--- src/rtl/rv_lsu_pkg.sv ---
// rtl/rv_lsu_pkg.sv - shared encodings for the load/store unit
package rv_lsu_pkg;

    localparam logic [1:0] LSU_SZ_B   = 2'b00;
    localparam logic [1:0] LSU_SZ_H   = 2'b01;
    localparam logic [1:0] LSU_SZ_W   = 2'b10;
    localparam logic [1:0] LSU_SZ_ILL = 2'b11;

    typedef enum logic [1:0] {
        ST_IDLE  = 2'b00,
        ST_READ  = 2'b01,
        ST_WRITE = 2'b10,
        ST_RESP  = 2'b11
    } lsu_state_e;

endpackage

--- src/rtl/rv_lsu_lane.sv ---
// rtl/rv_lsu_lane.sv - byte/half lane extract with extension, and store lane merge
module rv_lsu_lane
    import rv_lsu_pkg::*;
(
    input  logic [31:0] word_i,
    input  logic [1:0]  addr_lo_i,
    input  logic [1:0]  size_i,
    input  logic        unsigned_i,
    input  logic [31:0] wdata_i,
    output logic [31:0] load_data_o,
    output logic [31:0] store_word_o
);

    logic [4:0]  shamt;
    logic [31:0] shifted;
    logic [31:0] mask;

    assign shamt   = {addr_lo_i, 3'b000};
    assign shifted = word_i >> shamt;

    always_comb begin
        load_data_o = word_i;
        case (size_i)
            LSU_SZ_B: load_data_o = unsigned_i ? {24'h0, shifted[7:0]}
                                               : {{24{shifted[7]}}, shifted[7:0]};
            LSU_SZ_H: load_data_o = unsigned_i ? {16'h0, shifted[15:0]}
                                               : {{16{shifted[15]}}, shifted[15:0]};
            default:  load_data_o = word_i;
        endcase
    end

    // Lanes outside the mask keep the current memory contents.
    always_comb begin
        mask         = 32'h0;
        store_word_o = wdata_i;
        case (size_i)
            LSU_SZ_B: begin
                mask         = 32'h0000_00FF << shamt;
                store_word_o = (word_i & ~mask) | ((wdata_i & 32'h0000_00FF) << shamt);
            end
            LSU_SZ_H: begin
                mask         = 32'h0000_FFFF << shamt;
                store_word_o = (word_i & ~mask) | ((wdata_i & 32'h0000_FFFF) << shamt);
            end
            default: store_word_o = wdata_i;
        endcase
    end

endmodule

--- src/rtl/rv_lsu.sv ---
// rtl/rv_lsu.sv - load/store unit driving a word-only data memory port
module rv_lsu
    import rv_lsu_pkg::*;
#(
    parameter int unsigned WORDS = 1024,
    parameter logic [31:0] BASE  = 32'h0000_1000
)(
    input  logic        clk,
    input  logic        rst,
    input  logic        req_valid,
    output logic        req_ready,
    input  logic        req_we,
    input  logic [1:0]  req_size,
    input  logic        req_unsigned,
    input  logic [31:0] req_addr,
    input  logic [31:0] req_wdata,
    output logic        resp_valid,
    output logic [31:0] resp_rdata,
    output logic        resp_err,
    output logic        mem_we,
    output logic [31:0] mem_addr,
    output logic [31:0] mem_wdata,
    input  logic [31:0] mem_rdata
);

    // 33-bit bounds: the top of the window may equal 2^32.
    localparam logic [32:0] WIN_LO = {1'b0, BASE};
    localparam logic [32:0] WIN_HI = {1'b0, BASE} + (33'(WORDS) << 2);

    lsu_state_e  state_q, state_d;
    logic        we_q, we_d;
    logic [1:0]  size_q, size_d;
    logic        uns_q, uns_d;
    logic [1:0]  addr_lo_q, addr_lo_d;
    logic [31:0] wdata_q, wdata_d;
    logic        err_q, err_d;
    logic [31:0] rdata_q, rdata_d;
    logic [31:0] mem_addr_q, mem_addr_d;
    logic [31:0] mem_wdata_q, mem_wdata_d;

    logic        accept;
    logic        req_err;
    logic [31:0] load_data;
    logic [31:0] store_word;

    assign req_ready  = (state_q == ST_IDLE);
    assign accept     = req_valid && req_ready;
    assign resp_valid = (state_q == ST_RESP);
    assign resp_rdata = rdata_q;
    assign resp_err   = err_q;
    assign mem_we     = (state_q == ST_WRITE);
    assign mem_addr   = mem_addr_q;
    assign mem_wdata  = mem_wdata_q;

    assign req_err = (req_size == LSU_SZ_ILL)
                  || ((req_size == LSU_SZ_H) && req_addr[0])
                  || ((req_size == LSU_SZ_W) && (req_addr[1:0] != 2'b00))
                  || ({1'b0, req_addr} <  WIN_LO)
                  || ({1'b0, req_addr} >= WIN_HI);

    rv_lsu_lane u_lane (
        .word_i       (mem_rdata),
        .addr_lo_i    (addr_lo_q),
        .size_i       (size_q),
        .unsigned_i   (uns_q),
        .wdata_i      (wdata_q),
        .load_data_o  (load_data),
        .store_word_o (store_word)
    );

    always_comb begin
        state_d     = state_q;
        we_d        = we_q;
        size_d      = size_q;
        uns_d       = uns_q;
        addr_lo_d   = addr_lo_q;
        wdata_d     = wdata_q;
        err_d       = err_q;
        rdata_d     = rdata_q;
        mem_addr_d  = mem_addr_q;
        mem_wdata_d = mem_wdata_q;
        case (state_q)
            ST_IDLE: begin
                if (accept) begin
                    we_d      = req_we;
                    size_d    = req_size;
                    uns_d     = req_unsigned;
                    addr_lo_d = req_addr[1:0];
                    wdata_d   = req_wdata;
                    err_d     = req_err;
                    if (req_err) begin
                        rdata_d = 32'h0;
                        state_d = ST_RESP;
                    end else begin
                        mem_addr_d = {req_addr[31:2], 2'b00};
                        // Full-word stores need no read; sub-word stores merge first.
                        if (req_we && (req_size == LSU_SZ_W)) begin
                            mem_wdata_d = req_wdata;
                            state_d     = ST_WRITE;
                        end else begin
                            state_d = ST_READ;
                        end
                    end
                end
            end
            ST_READ: begin
                if (we_q) begin
                    mem_wdata_d = store_word;
                    state_d     = ST_WRITE;
                end else begin
                    rdata_d = load_data;
                    state_d = ST_RESP;
                end
            end
            ST_WRITE: begin
                rdata_d = 32'h0;
                state_d = ST_RESP;
            end
            ST_RESP: state_d = ST_IDLE;
            default: state_d = ST_IDLE;
        endcase
    end

    always_ff @(posedge clk or posedge rst) begin
        if (rst) begin
            state_q     <= ST_IDLE;
            we_q        <= 1'b0;
            size_q      <= LSU_SZ_B;
            uns_q       <= 1'b0;
            addr_lo_q   <= 2'b00;
            wdata_q     <= 32'h0;
            err_q       <= 1'b0;
            rdata_q     <= 32'h0;
            mem_addr_q  <= 32'h0;
            mem_wdata_q <= 32'h0;
        end else begin
            state_q     <= state_d;
            we_q        <= we_d;
            size_q      <= size_d;
            uns_q       <= uns_d;
            addr_lo_q   <= addr_lo_d;
            wdata_q     <= wdata_d;
            err_q       <= err_d;
            rdata_q     <= rdata_d;
            mem_addr_q  <= mem_addr_d;
            mem_wdata_q <= mem_wdata_d;
        end
    end

endmodule

--- config.mk ---
export PLATFORM = asap7
export DESIGN_NAME = rv_lsu
export DESIGN_NICKNAME = d
export VERILOG_FILES = /design/src/rtl/rv_lsu_pkg.sv /design/src/rtl/rv_lsu_lane.sv /design/src/rtl/rv_lsu.sv
export SDC_FILE = /design/constraint.sdc
export NUM_CORES = 1
export LEC_CHECK = 0
export BUFFER_PORTS_ARGS = -buffer_cell BUFx2_ASAP7_75t_R
export CORE_AREA = 0.5 0.5 11.3 22.1
export CORNER = BC
export CTS_CLUSTER_DIAMETER = 40
export CTS_CLUSTER_SIZE = 20
export DETAILED_ROUTE_END_ITERATION = 8
export DIE_AREA = 0 0 11.8 22.6
export GPL_ROUTABILITY_DRIVEN = 0
export PLACE_DENSITY = 0.82
export SYNTH_ARGS = -nofsm -noshare
export SYNTH_HDL_FRONTEND = slang
export SYNTH_SLANG_ARGS = --single-unit
--- constraint.sdc ---
# times in ps, capacitances in fF
create_clock -name clk -period 330 [get_ports clk]
set_clock_uncertainty 10 [all_clocks]
set_input_delay 0 -clock clk [delete_from_list [all_inputs] [get_ports clk]]
set_output_delay 0 -clock clk [all_outputs]
set_load 1 [all_outputs]
==> reports/qor.yml, run 1 <==
cp_data_required_time_ps: 365
final_nets: 1731
tns_ps: 0
dieArea_sq_um: 266.7
fp.dieW_um: 11.80
grt_overflow: 0
cap_violations: 0
grt_util_m4_pct: 4.006
synth_top_area_share_pct: 39.87
timing.rr.start: "state_q[0]$_DFFE_PP0P_"
syn_area_per_cell_sq_um: 0.1345
hold_path_end: "mem_addr[6]$_DFFE_PP0P_"
syn_inst: 954
reg2reg_depth: 6
finalSetupViolCount: 0
first_pass_iters: 4
power_density_mw_per_mm2: 22790
maxSlewHeadroom_pct: 47.95
use_m2_pct: 32.45
cts_buffers: 17
min_from: "req_addr[6]"
fp-row-count: 79
crit_path_max_fanout: 25
h-tree-depth: 4
io_buffers: 200
synthTopCellsByArea: "DFFASRHQNx1 40%, NAND2x1 7.0%, OA21x2 6.3%"
status: "complete, no violations"
hold_viol: 0
ys_ff_latch: 135
ys_types: 34
worst_hold_path_type: "in -> reg"
synth_common_cells: "142 x INVx1, 135 x DFFASRHQNx1, 103 x NAND2x1"
viasPerCell: 7.029
synth_area_leader_cell: "DFFASRHQNx1"
top_usage_layer: "M3"
clockBufferDepth: 2
period_minus_slack_ps: 297.9
drc: 0
start_kind: "flip-flop"
p_leak_nw: 100.7
grt_pass1_wl_mm: 5.925
grt_pass1_vias: 11290
clkTransAtPathRegs_ps: 11
grt_max_degree: 72
rsz0062_at_grt: "false"
first_iter_violations: 294
hold_depth: 7
wire_per_inst_um: 2.335
synth.most_common_cell: "INVx1"
total_power_mw: 4.187
cts_sinks: 135
synth_area_sq_um: 128.3
ys_seq_area_share_pct: 39.87
grt_usage_pct: 18.14
rrSetupSlack_ps: 32
place_area_sq_um: 149.0
fin_crit_sh_pct: 90.28
r2r-end: "mem_wdata[23]$_DFFE_PP0P_"
crit_type: "reg -> reg"
drive_gt1_share_pct: 52.35
area_delta_synth_final_pct: 43.16
die_h_um: 22.60
synth_warnings: 1
root_buffer: "BUFx8"
fmax_ghz: 3.357
fin_area_sq_um: 183.7
ys.flop_type: "DFFASRHQNx1"
slew_violations: 0
n_antenna_cell: 0
endpoint_kind: "flip-flop"
hpwl_mm: 2.558
cts_tree: "done"
core_area_sq_um: 229.2
ir_drop_mv: 14.41
totalWireLength_mm: 4.201
cp.arrival_ps: 333
vias: 12645
synthArstFlopShare_pct: 100.0
io-pin-count: 203
start_util_pct: 56.00
max_slew.worst_pin.slew_ps: 166.6
grt_use_m3_pct: 39.94
ctsResizeCount: 0
ant_nets: 0
clock_latency_ps: 62
## critical path: stages (launching register included)
cell	delay (ps)
DFFASRHQNx1	72
NAND3x2	53
OA31x2	31
OR5x1	23
BUFx3	33
AND2x2	30
AO32x1	23
## layout make-up
class / count / area [sq um]
Multi-Input combinational cell: 596 / 64.53
Sequential cell: 135 / 51.18
Fill cell: 1015 / 45.48
Timing Repair Buffer: 599 / 44.08
Clock buffer: 23 / 6.313
Inverter: 142 / 6.255
Tie cell: 137 / 5.992
Tap cell: 158 / 4.607
Clock inverter: 9 / 0.7873
## per-stage QoR
stage	hold WS [ps]	worst slack, ps	instances	utilization [%]
after detailed placement	6.412	41.86	1388	65.01
after global routing	2.541	25.80	1799	80.16
after floorplan	-10.26	68.30	1089	-
after CTS	-28.61	36.44	1706	77.20
after global placement	6.334	48.83	1388	65.01
final	2.866	32.08	1799	80.16
## sequential cells by signal, summed over array words and instances, names as in the netlist
register    count
we_q            1
resp_rdata     32
mem_addr       30
resp_err        1
addr_lo_q       2
uns_q           1
size_q          2
wdata_q        32
mem_wdata      32
state_q         2
## what timing repair did
item | 4_1_cts | 5_1_grt
endpoints found under the hold margin | 184 | 125
hold buffers | 286 | 93
setup buffers | 0 | 0
## report_power, final
part / total [mW] / internal, mW / switching (mW) / leakage, nW
Sequential: 1.05 / 0.849 / 0.197 / 15.4
Combinational: 2.28 / 1.12 / 1.16 / 78.4
Clock: 0.865 / 0.558 / 0.307 / 6.84
Total: 4.19 / 2.53 / 1.66 / 101
## worst max-delay path by stage
stage	startpoint	cells after the start	end
2_1_floorplan	rst	1	addr_lo_q[0]$_DFFE_PP0P_
4_1_cts	state_q[0]$_DFFE_PP0P_	6	mem_wdata[21]$_DFFE_PP0P_
3_3_place_gp	state_q[0]$_DFFE_PP0P_	6	mem_wdata[18]$_DFFE_PP0P_
3_5_place_dp	state_q[0]$_DFFE_PP0P_	6	mem_wdata[23]$_DFFE_PP0P_
6_report	state_q[0]$_DFFE_PP0P_	6	mem_wdata[23]$_DFFE_PP0P_
5_1_grt	state_q[0]$_DFFE_PP0P_	6	mem_wdata[23]$_DFFE_PP0P_
## layout by cell type (no fill, tap or decap), types with 29 or more instances in the layout
cell / instances
TIEHIx1: 135
BUFx2: 580
OAI21x1: 42
NAND2x1: 103
DFFASRHQNx1: 135
OA211x2: 59
AND2x2: 43
AND3x1: 48
AO21x1: 45
OA21x2: 79
AOI21x1: 29
OR3x1: 29
INVx1: 140
## cell families after synthesis
| logic type | Yosys count | share of synthesized area (%) |
|---|---|---|
| other cells | 2 | 0.06816 |
| buf+inv | 221 | 9.781 |
| simple gates | 259 | 18.02 |
| compound gates | 337 | 32.26 |
| flops | 135 | 39.87 |
## routing by layer
| layer | up-vias | part of all wire [%] | wire length (um) |
|---|---|---|---|
| M3 | 1271 | 54 | 2287 |
| M5 | 6 | 9.2 | 388 |
| M6 | 4 | 0.17 | 7 |
| M7 | - | 0.40 | 17 |
| M2 | 6613 | 25 | 1032 |
| M1 | 4498 | - | - |
| M4 | 253 | 11 | 467 |
Power figures use the tool's default switching activity.
==> inputs of run 2 (changes only) <==
--- a/config.mk
+++ b/config.mk
@@ -6,14 +6,15 @@
 export NUM_CORES = 1
 export LEC_CHECK = 0
 export BUFFER_PORTS_ARGS = -buffer_cell BUFx2_ASAP7_75t_R
-export CORE_AREA = 0.5 0.5 11.3 22.1
+export CORE_AREA = 0.5 0.5 12.6 24.7
 export CORNER = BC
+export CTS_BUF_LIST = BUFx4_ASAP7_75t_R
 export CTS_CLUSTER_DIAMETER = 40
 export CTS_CLUSTER_SIZE = 20
 export DETAILED_ROUTE_END_ITERATION = 8
-export DIE_AREA = 0 0 11.8 22.6
+export DIE_AREA = 0 0 13.1 25.2
 export GPL_ROUTABILITY_DRIVEN = 0
-export PLACE_DENSITY = 0.82
+export PLACE_DENSITY = 0.68
 export SYNTH_ARGS = -nofsm -noshare
 export SYNTH_HDL_FRONTEND = slang
 export SYNTH_SLANG_ARGS = --single-unit
==> reports/qor.yml, run 2 (synthesized netlist as in run 1, its figures left out) <==
status: "complete, no violations"
grt_pass1_wl_mm: 6.006  # +1.4%
totalWireLength_mm: 4.192  # -0.21%
holdWs_ps: 2.416  # -0.4503 ps
dp_cells: 1409  # +1.5%
routed.top_layer: "M5"
crit_type: "reg -> reg"
finalSetupViolCount: 0  # unchanged
period_minus_slack_ps: 317.8  # +19.86 ps
final_common_cell: "BUFx2"
io-pin-count: 203  # unchanged
cts_tree: "done"
seq_power_share_pct: 28.3  # +3.3 points
cts_sinks: 135  # unchanged
tns_ps: 0  # unchanged
first_iter_violations: 299  # +1.7%
maxSlewHeadroom_pct: 50.47  # +2.5 points
start_util_pct: 44.35  # -12 points
hold_viol: 0  # unchanged
place_area_sq_um: 149.8  # +0.53%
slowest_stage: "DFFASRHQNx1"
wl_m2_mm: 1.166  # +13%
first_pass_iters: 4  # unchanged
rsz0062_at_grt: "false"
start_kind: "flip-flop"
p_sw_share_pct: 43.12  # +3.5 points
hold_depth: 7  # unchanged
fp-row-count: 89  # +13%
final_cells: 1813  # +0.78%
p_leak_nw: 95.83  # -4.8%
internal_power_mw: 2.100  # -17%
cp_data_required_time_ps: 372  # +8 ps
n_antenna_cell: 0  # unchanged
rrSetupSlack_ps: 12  # -20 ps
ant_nets: 0  # unchanged
ir_drop_mv: 6.694  # -54%
cap_violations: 0  # unchanged
crit_path_max_fanout: 73  # +190%
drive_gt1_share_pct: 52.17  # -0.17 points
vias: 12334  # -2.5%
hpwl_mm: 2.822  # +10%
wire_per_inst_um: 2.312  # -0.98%
h-tree-depth: 4  # unchanged
grt_overflow: 0  # unchanged
final_cell_mix: "574 x BUFx2, 140 x INVx1, 135 x DFFASRHQNx1, 135 x TIEHIx1, 103 x NAND2x1"
p_sw_mw: 1.592  # -4.1%
p_comb_share_pct: 61.2  # +6.8 points
place_ws_ps: 58.00  # +16.13 ps
dr_wl_m3_mm: 2.332  # +2.0%
clock_latency_ps: 59  # -3 ps
fp.dieW_um: 13.10  # +11%
reg2reg_depth: 7  # +1
power_density_mw_per_mm2: 20530  # -9.9%
grt_pass1_vias: 11090  # -1.8%
slew_violations: 0  # unchanged
viasPerCell: 6.803  # -3.2%
root_buffer: "BUFx4"
core_area_sq_um: 289.4  # +26%
area_delta_synth_final_pct: 40.09
io_buffers: 200  # unchanged
fin_ws_ps: 12.22  # -19.86 ps
power_frac_clock_pct: 10.5  # -10 points
worst_hold_path_type: "in -> reg"
grt_usage_pct: 15.12  # -3.0 points
m4WireLength_um: 435  # -6.9%
fmax_ghz: 3.147  # -6.2%
cts_buffers: 17  # unchanged
cpPeakStageDelay_ps: 69  # -3 ps
clkTransAtPathRegs_ps: 21  # +10 ps
grt_max_degree: 81  # +13%
fin_crit_sh_pct: 96.30  # +6.0 points
cts_setup_buffers: 0  # unchanged
cp.arrival_ps: 360  # +27 ps
final_nets: 1727  # -0.23%
cp.depth: 7  # +1
dieArea_sq_um: 330.1  # +24%
max_slew.worst_pin.slew_ps: 158.5  # -8.072 ps
endpoint_kind: "flip-flop"
clockBufferDepth: 2  # unchanged
cpLargestDelayFamily: "compound AO/OA/AOI/OAI gates"
drc: 0  # unchanged
die_h_um: 25.20  # +12%
fin_area_sq_um: 179.8  # -2.1%
crit_chain: "BUFx6f > AND2x2 > AO21x1 > AOI21x1 > OA211x2 > AOI221x1 > BUFx2"
path_buf_inv: 2  # +1
## run 2: changes by cell type in the layout (fill, tap and decap cells not counted), sizes merged
cell,change
BUF,-10
INV,+4
## run 2: cell type report
type / instances / area [sq um]
clock buffers: 17 / 1.735
clock inverters: 13 / 1.006
fillers: 1531 / 109.6
inverters: 142 / 6.255
multi-input cells: 596 / 64.53
flip-flops and latches: 135 / 51.18
well taps: 178 / 5.190
tie cells: 137 / 5.992
repair buffers: 595 / 43.92
## run 2: per-stage QoR
stage,total power [mW],util (%)
2_1_floorplan,2.664,-
3_3_place_gp,3.001,51.77
3_5_place_dp,3.008,51.77
4_1_cts,3.631,60.02
5_1_grt,3.796,62.14
6_report,3.692,62.14
## run 2: power groups by stage
stage / combinational (mW) / sequential, mW / clock [mW]
2_1_floorplan: 1.68 / 0.989 / 0
3_3_place_gp: 1.95 / 1.06 / 0
3_5_place_dp: 1.96 / 1.05 / 0
4_1_cts: 2.20 / 1.04 / 0.391
5_1_grt: 2.34 / 1.05 / 0.407
6_report: 2.26 / 1.04 / 0.388
## run 2: repair_timing
item,4_1_cts,5_1_grt
endpoints found under the setup margin,0,0
hold buffers,290,84
endpoints found under the hold margin,184,46
gates resized for setup,0,0
## run 2: path summary, 6_finish.rpt
| kind | from | end |
|---|---|---|
| min reg2reg | mem_addr[12]$_DFFE_PP0P_ | mem_addr[12]$_DFFE_PP0P_ |
| min | mem_rdata[30] | resp_rdata[30]$_DFFE_PP0P_ |
| max | addr_lo_q[0]$_DFFE_PP0P_ | resp_rdata[24]$_DFFE_PP0P_ |
| min in group asynchronous | rst | mem_addr[3]$_DFFE_PP0P_ |
| max reg2reg | addr_lo_q[0]$_DFFE_PP0P_ | resp_rdata[24]$_DFFE_PP0P_ |
| max in group asynchronous | rst | wdata_q[30]$_DFFE_PP0P_ |
## run 2: per-layer routing
metal | GRT usage (%) | vias up
M1 | - | 4488
M2 | 29.16 | 6688
M3 | 34.39 | 996
M4 | 2.959 | 162
M5 | 6.450 | 0
M6 | 0 | 0
M7 | 0 | -
## run 2: worst register-to-register path: cells and delay by family, from the launching register on
family | cells | stage delay, ps
AOI/OAI and AO/OA | 4 | 111
buffers and inverters | 2 | 58
DFF | 1 | 69
and+or+nand+nor | 1 | 66
==> inputs of run 3 (changes only) <==
==> config.mk (replaced) <==
export PLATFORM = asap7
export DESIGN_NAME = rv_lsu
export DESIGN_NICKNAME = d
export VERILOG_FILES = /design/src/rtl/rv_lsu_pkg.sv /design/src/rtl/rv_lsu_lane.sv /design/src/rtl/rv_lsu.sv
export SDC_FILE = /design/constraint.sdc
export NUM_CORES = 1
export LEC_CHECK = 0
export BUFFER_PORTS_ARGS = -buffer_cell BUFx2_ASAP7_75t_R
export CORE_AREA = 0.5 0.5 13.8 27.2
export CORNER = BC
export CTS_BUF_LIST = BUFx4_ASAP7_75t_R
export CTS_CLUSTER_SIZE = 30
export DETAILED_ROUTE_END_ITERATION = 8
export DIE_AREA = 0 0 14.3 27.7
export GPL_ROUTABILITY_DRIVEN = 0
export PLACE_DENSITY = 0.67
export SYNTH_ARGS = -nofsm -noshare
export SYNTH_HDL_FRONTEND = slang
export SYNTH_HIERARCHICAL = 1
export SYNTH_MINIMUM_KEEP_SIZE = 0
export SYNTH_SLANG_ARGS = --single-unit
==> reports/qor.yml, run 3 <==
crit_path_max_fanout: 33  # -55%
p_comb_share_pct: 70.4  # +9.2 points
slew_violations: 0  # unchanged
maxSlewHeadroom_pct: 37.71  # -13 points
final_cells: 1988  # +9.7%
grt_pass1_vias: 13444  # +21%
grt_pass1_wl_mm: 7.209  # +20%
tns_ps: 0  # unchanged
final_nets: 1882  # +9.0%
first_iter_violations: 416  # +39%
crit_chain: "INVx2 > INVx5 > AO21x1 > OR2x2 > OA211x2 > AO221x1 > OR4x1 > OA221x2 > OA211x2"
final_common_cell: "BUFx2"
h-tree-depth: 4  # unchanged
vias: 14716  # +19%
cts_tree: "done"
cp.arrival_ps: 347  # -13 ps
first_pass_iters: 5  # +1
clkTransAtPathRegs_ps: 18  # -3 ps
syn_area_per_cell_sq_um: 0.1315  # -2.3%
synth_common_cells: "166 x INVx1, 135 x DFFASRHQNx1, 93 x OA21x2"
crit_path_frequent_cell: "OA211x2"
fin_area_sq_um: 202.0  # +12%
final_cell_mix: "527 x BUFx2, 164 x INVx1, 135 x DFFASRHQNx1, 135 x TIEHIx1, 93 x OA21x2"
ys_seq_area_share_pct: 32.80  # -7.1 points
seq_power_share_pct: 21.3  # -7.0 points
crit_type: "reg -> reg"
ys_types: 37  # +8.8%
grt_max_degree: 68  # -16%
post-route-util_pct: 57.71  # -4.4 points
fin_ws_ps: 25.17  # +12.94 ps
fmax_ghz: 3.280  # +4.2%
cap_violations: 0  # unchanged
drive_gt1_share_pct: 51.28  # -0.89 points
synth.most_common_cell: "INVx1"
place_ws_ps: 38.50  # -19.50 ps
synth_warnings: 33  # +32
cp_data_required_time_ps: 372  # about the same
p_sw_share_pct: 43.18  # +0.059 points
hold_viol: 0  # unchanged
totalWireLength_mm: 4.706  # +12%
place_area_sq_um: 175.4  # +17%
ir_drop_mv: 7.991  # +19%
clockBufferDepth: 2  # unchanged
dr_wl_m3_mm: 2.395  # +2.7%
ys_ff_latch: 135  # unchanged
cts_sinks: 135  # unchanged
dieArea_sq_um: 396.1  # +20%
holdWs_ps: 3.130  # +0.7146 ps
clock_latency_ps: 58  # about the same
syn_inst: 1187  # +24%
rsz0062_at_grt: "false"
n_antenna_cell: 0  # unchanged
p_sw_mw: 2.078  # +31%
grt_overflow: 0  # unchanged
power_frac_clock_pct: 8.2  # -2.3 points
root_buffer: "BUFx4"
p_leak_nw: 109.4  # +14%
cts_buffers: 17  # unchanged
path_buf_inv: 2  # unchanged
synth_area_leader_cell: "DFFASRHQNx1"
max_slew.worst_pin.slew_ps: 199.3  # +40.84 ps
synth_area_sq_um: 156.0  # +22%
wire_per_inst_um: 2.367  # +2.4%
grt_usage_pct: 14.27  # -0.85 points
slowest_stage: "DFFASRHQNx1"
drc: 0  # unchanged
m4WireLength_um: 584  # +34%
dp_cells: 1629  # +16%
worst_hold_path_type: "in -> reg"
ys.flop_type: "DFFASRHQNx1"
viasPerCell: 7.402  # +8.8%
seq_area_sq_um: 51.18  # unchanged
cpPeakStageDelay_ps: 44  # -25 ps
fp-row-count: 98  # +10%
synth_top_area_share_pct: 32.80  # -7.1 points
nFillCells: 1826  # +19%
multi_input_area_sq_um: 86.93  # +35%
fp.dieW_um: 14.30  # +9.2%
area_delta_synth_final_pct: 29.48
start_kind: "flip-flop"
core_area_sq_um: 350.1  # +21%
power_density_mw_per_mm2: 23820  # +16%
io-pin-count: 203  # unchanged
io_buffers: 200  # unchanged
die_h_um: 27.70  # +9.9%
cpLargestDelayFamily: "compound AO/OA/AOI/OAI gates"
period_minus_slack_ps: 304.8  # -12.94 ps
fin_crit_sh_pct: 92.37  # -3.9 points
hpwl_mm: 3.151  # +12%
start_util_pct: 44.57  # +0.22 points
endpoint_kind: "flip-flop"
wl_m2_mm: 1.561  # +34%
ant_nets: 0  # unchanged
finalSetupViolCount: 0  # unchanged
total_power_mw: 4.813  # +30%
synthTopCellsByArea: "DFFASRHQNx1 33%, OA21x2 6.1%, AO31x2 4.9%"
status: "complete, no violations"
cts_setup_buffers: 0  # unchanged
internal_power_mw: 2.735  # +30%
synthArstFlopShare_pct: 100.0  # unchanged
run 3: final timing paths:
| check | start | end | slack (ps) | cells past startpoint |
|---|---|---|---|---|
| max in group asynchronous | rst | mem_wdata[29]$_DFFE_PP0P_ | 228 | 8 |
| min in group asynchronous | rst | mem_wdata[17]$_DFFE_PP0P_ | 9 | 8 |
| worst min register to register | resp_rdata[15]$_DFFE_PP0P_ | resp_rdata[15]$_DFFE_PP0P_ | 28 | 1 |
| worst max register to register | addr_lo_q[0]$_DFFE_PP0P_ | mem_wdata[15]$_DFFE_PP0P_ | 25 | 9 |
| worst min-delay path | mem_rdata[16] | resp_rdata[16]$_DFFE_PP0P_ | 3 | 7 |
| worst max-delay path | addr_lo_q[0]$_DFFE_PP0P_ | mem_wdata[15]$_DFFE_PP0P_ | 25 | 9 |
run 3: cell type report:
cell class | count | area share [%]
multi-input cells | 762 | 43.03
flip-flops and latches | 135 | 25.33
repair buffers | 558 | 20.76
inverters | 168 | 3.695
tie cells | 137 | 2.966
well taps | 196 | 2.829
clock buffers | 20 | 1.010
clock inverters | 12 | 0.3825
run 3: power by group through the flow:
stage / logic (mW) / registers (mW) / clock network [mW]
6_report: 3.39 / 1.03 / 0.396
5_1_grt: 3.50 / 1.04 / 0.419
3_3_place_gp: 3.02 / 1.04 / 0
4_1_cts: 3.35 / 1.02 / 0.400
2_1_floorplan: 2.66 / 1.02 / 0
3_5_place_dp: 3.04 / 1.04 / 0
run 3: per-layer routing:
layer	GRT usage (%)	vias up
M6	0	0
M1	-	5290
M7	0	-
M5	4.009	2
M2	31.14	8039
M3	30.01	1267
M4	4.480	118
run 3: cell families after synthesis:
group,Yosys count,share of synthesized area (%)
compound gates,442,36.76
buf+inv,288,11.44
flops,135,32.80
other cells,2,0.05606
simple gates,320,18.95
run 3: tightest hold or removal path, cell delays in order:
cell     delay [ps]
BUFx2            10
BUFx2            16
BUFx2            15
AO21x2           15
BUFx2            13
AOI22x1           8
OAI21x1           6
run 3: repair_timing:
| item | in CTS | in global routing |
|---|---|---|
| hold endpoints to repair | 162 | 1 |
| resized for setup | 0 | 0 |
| hold buffers | 326 | 1 |
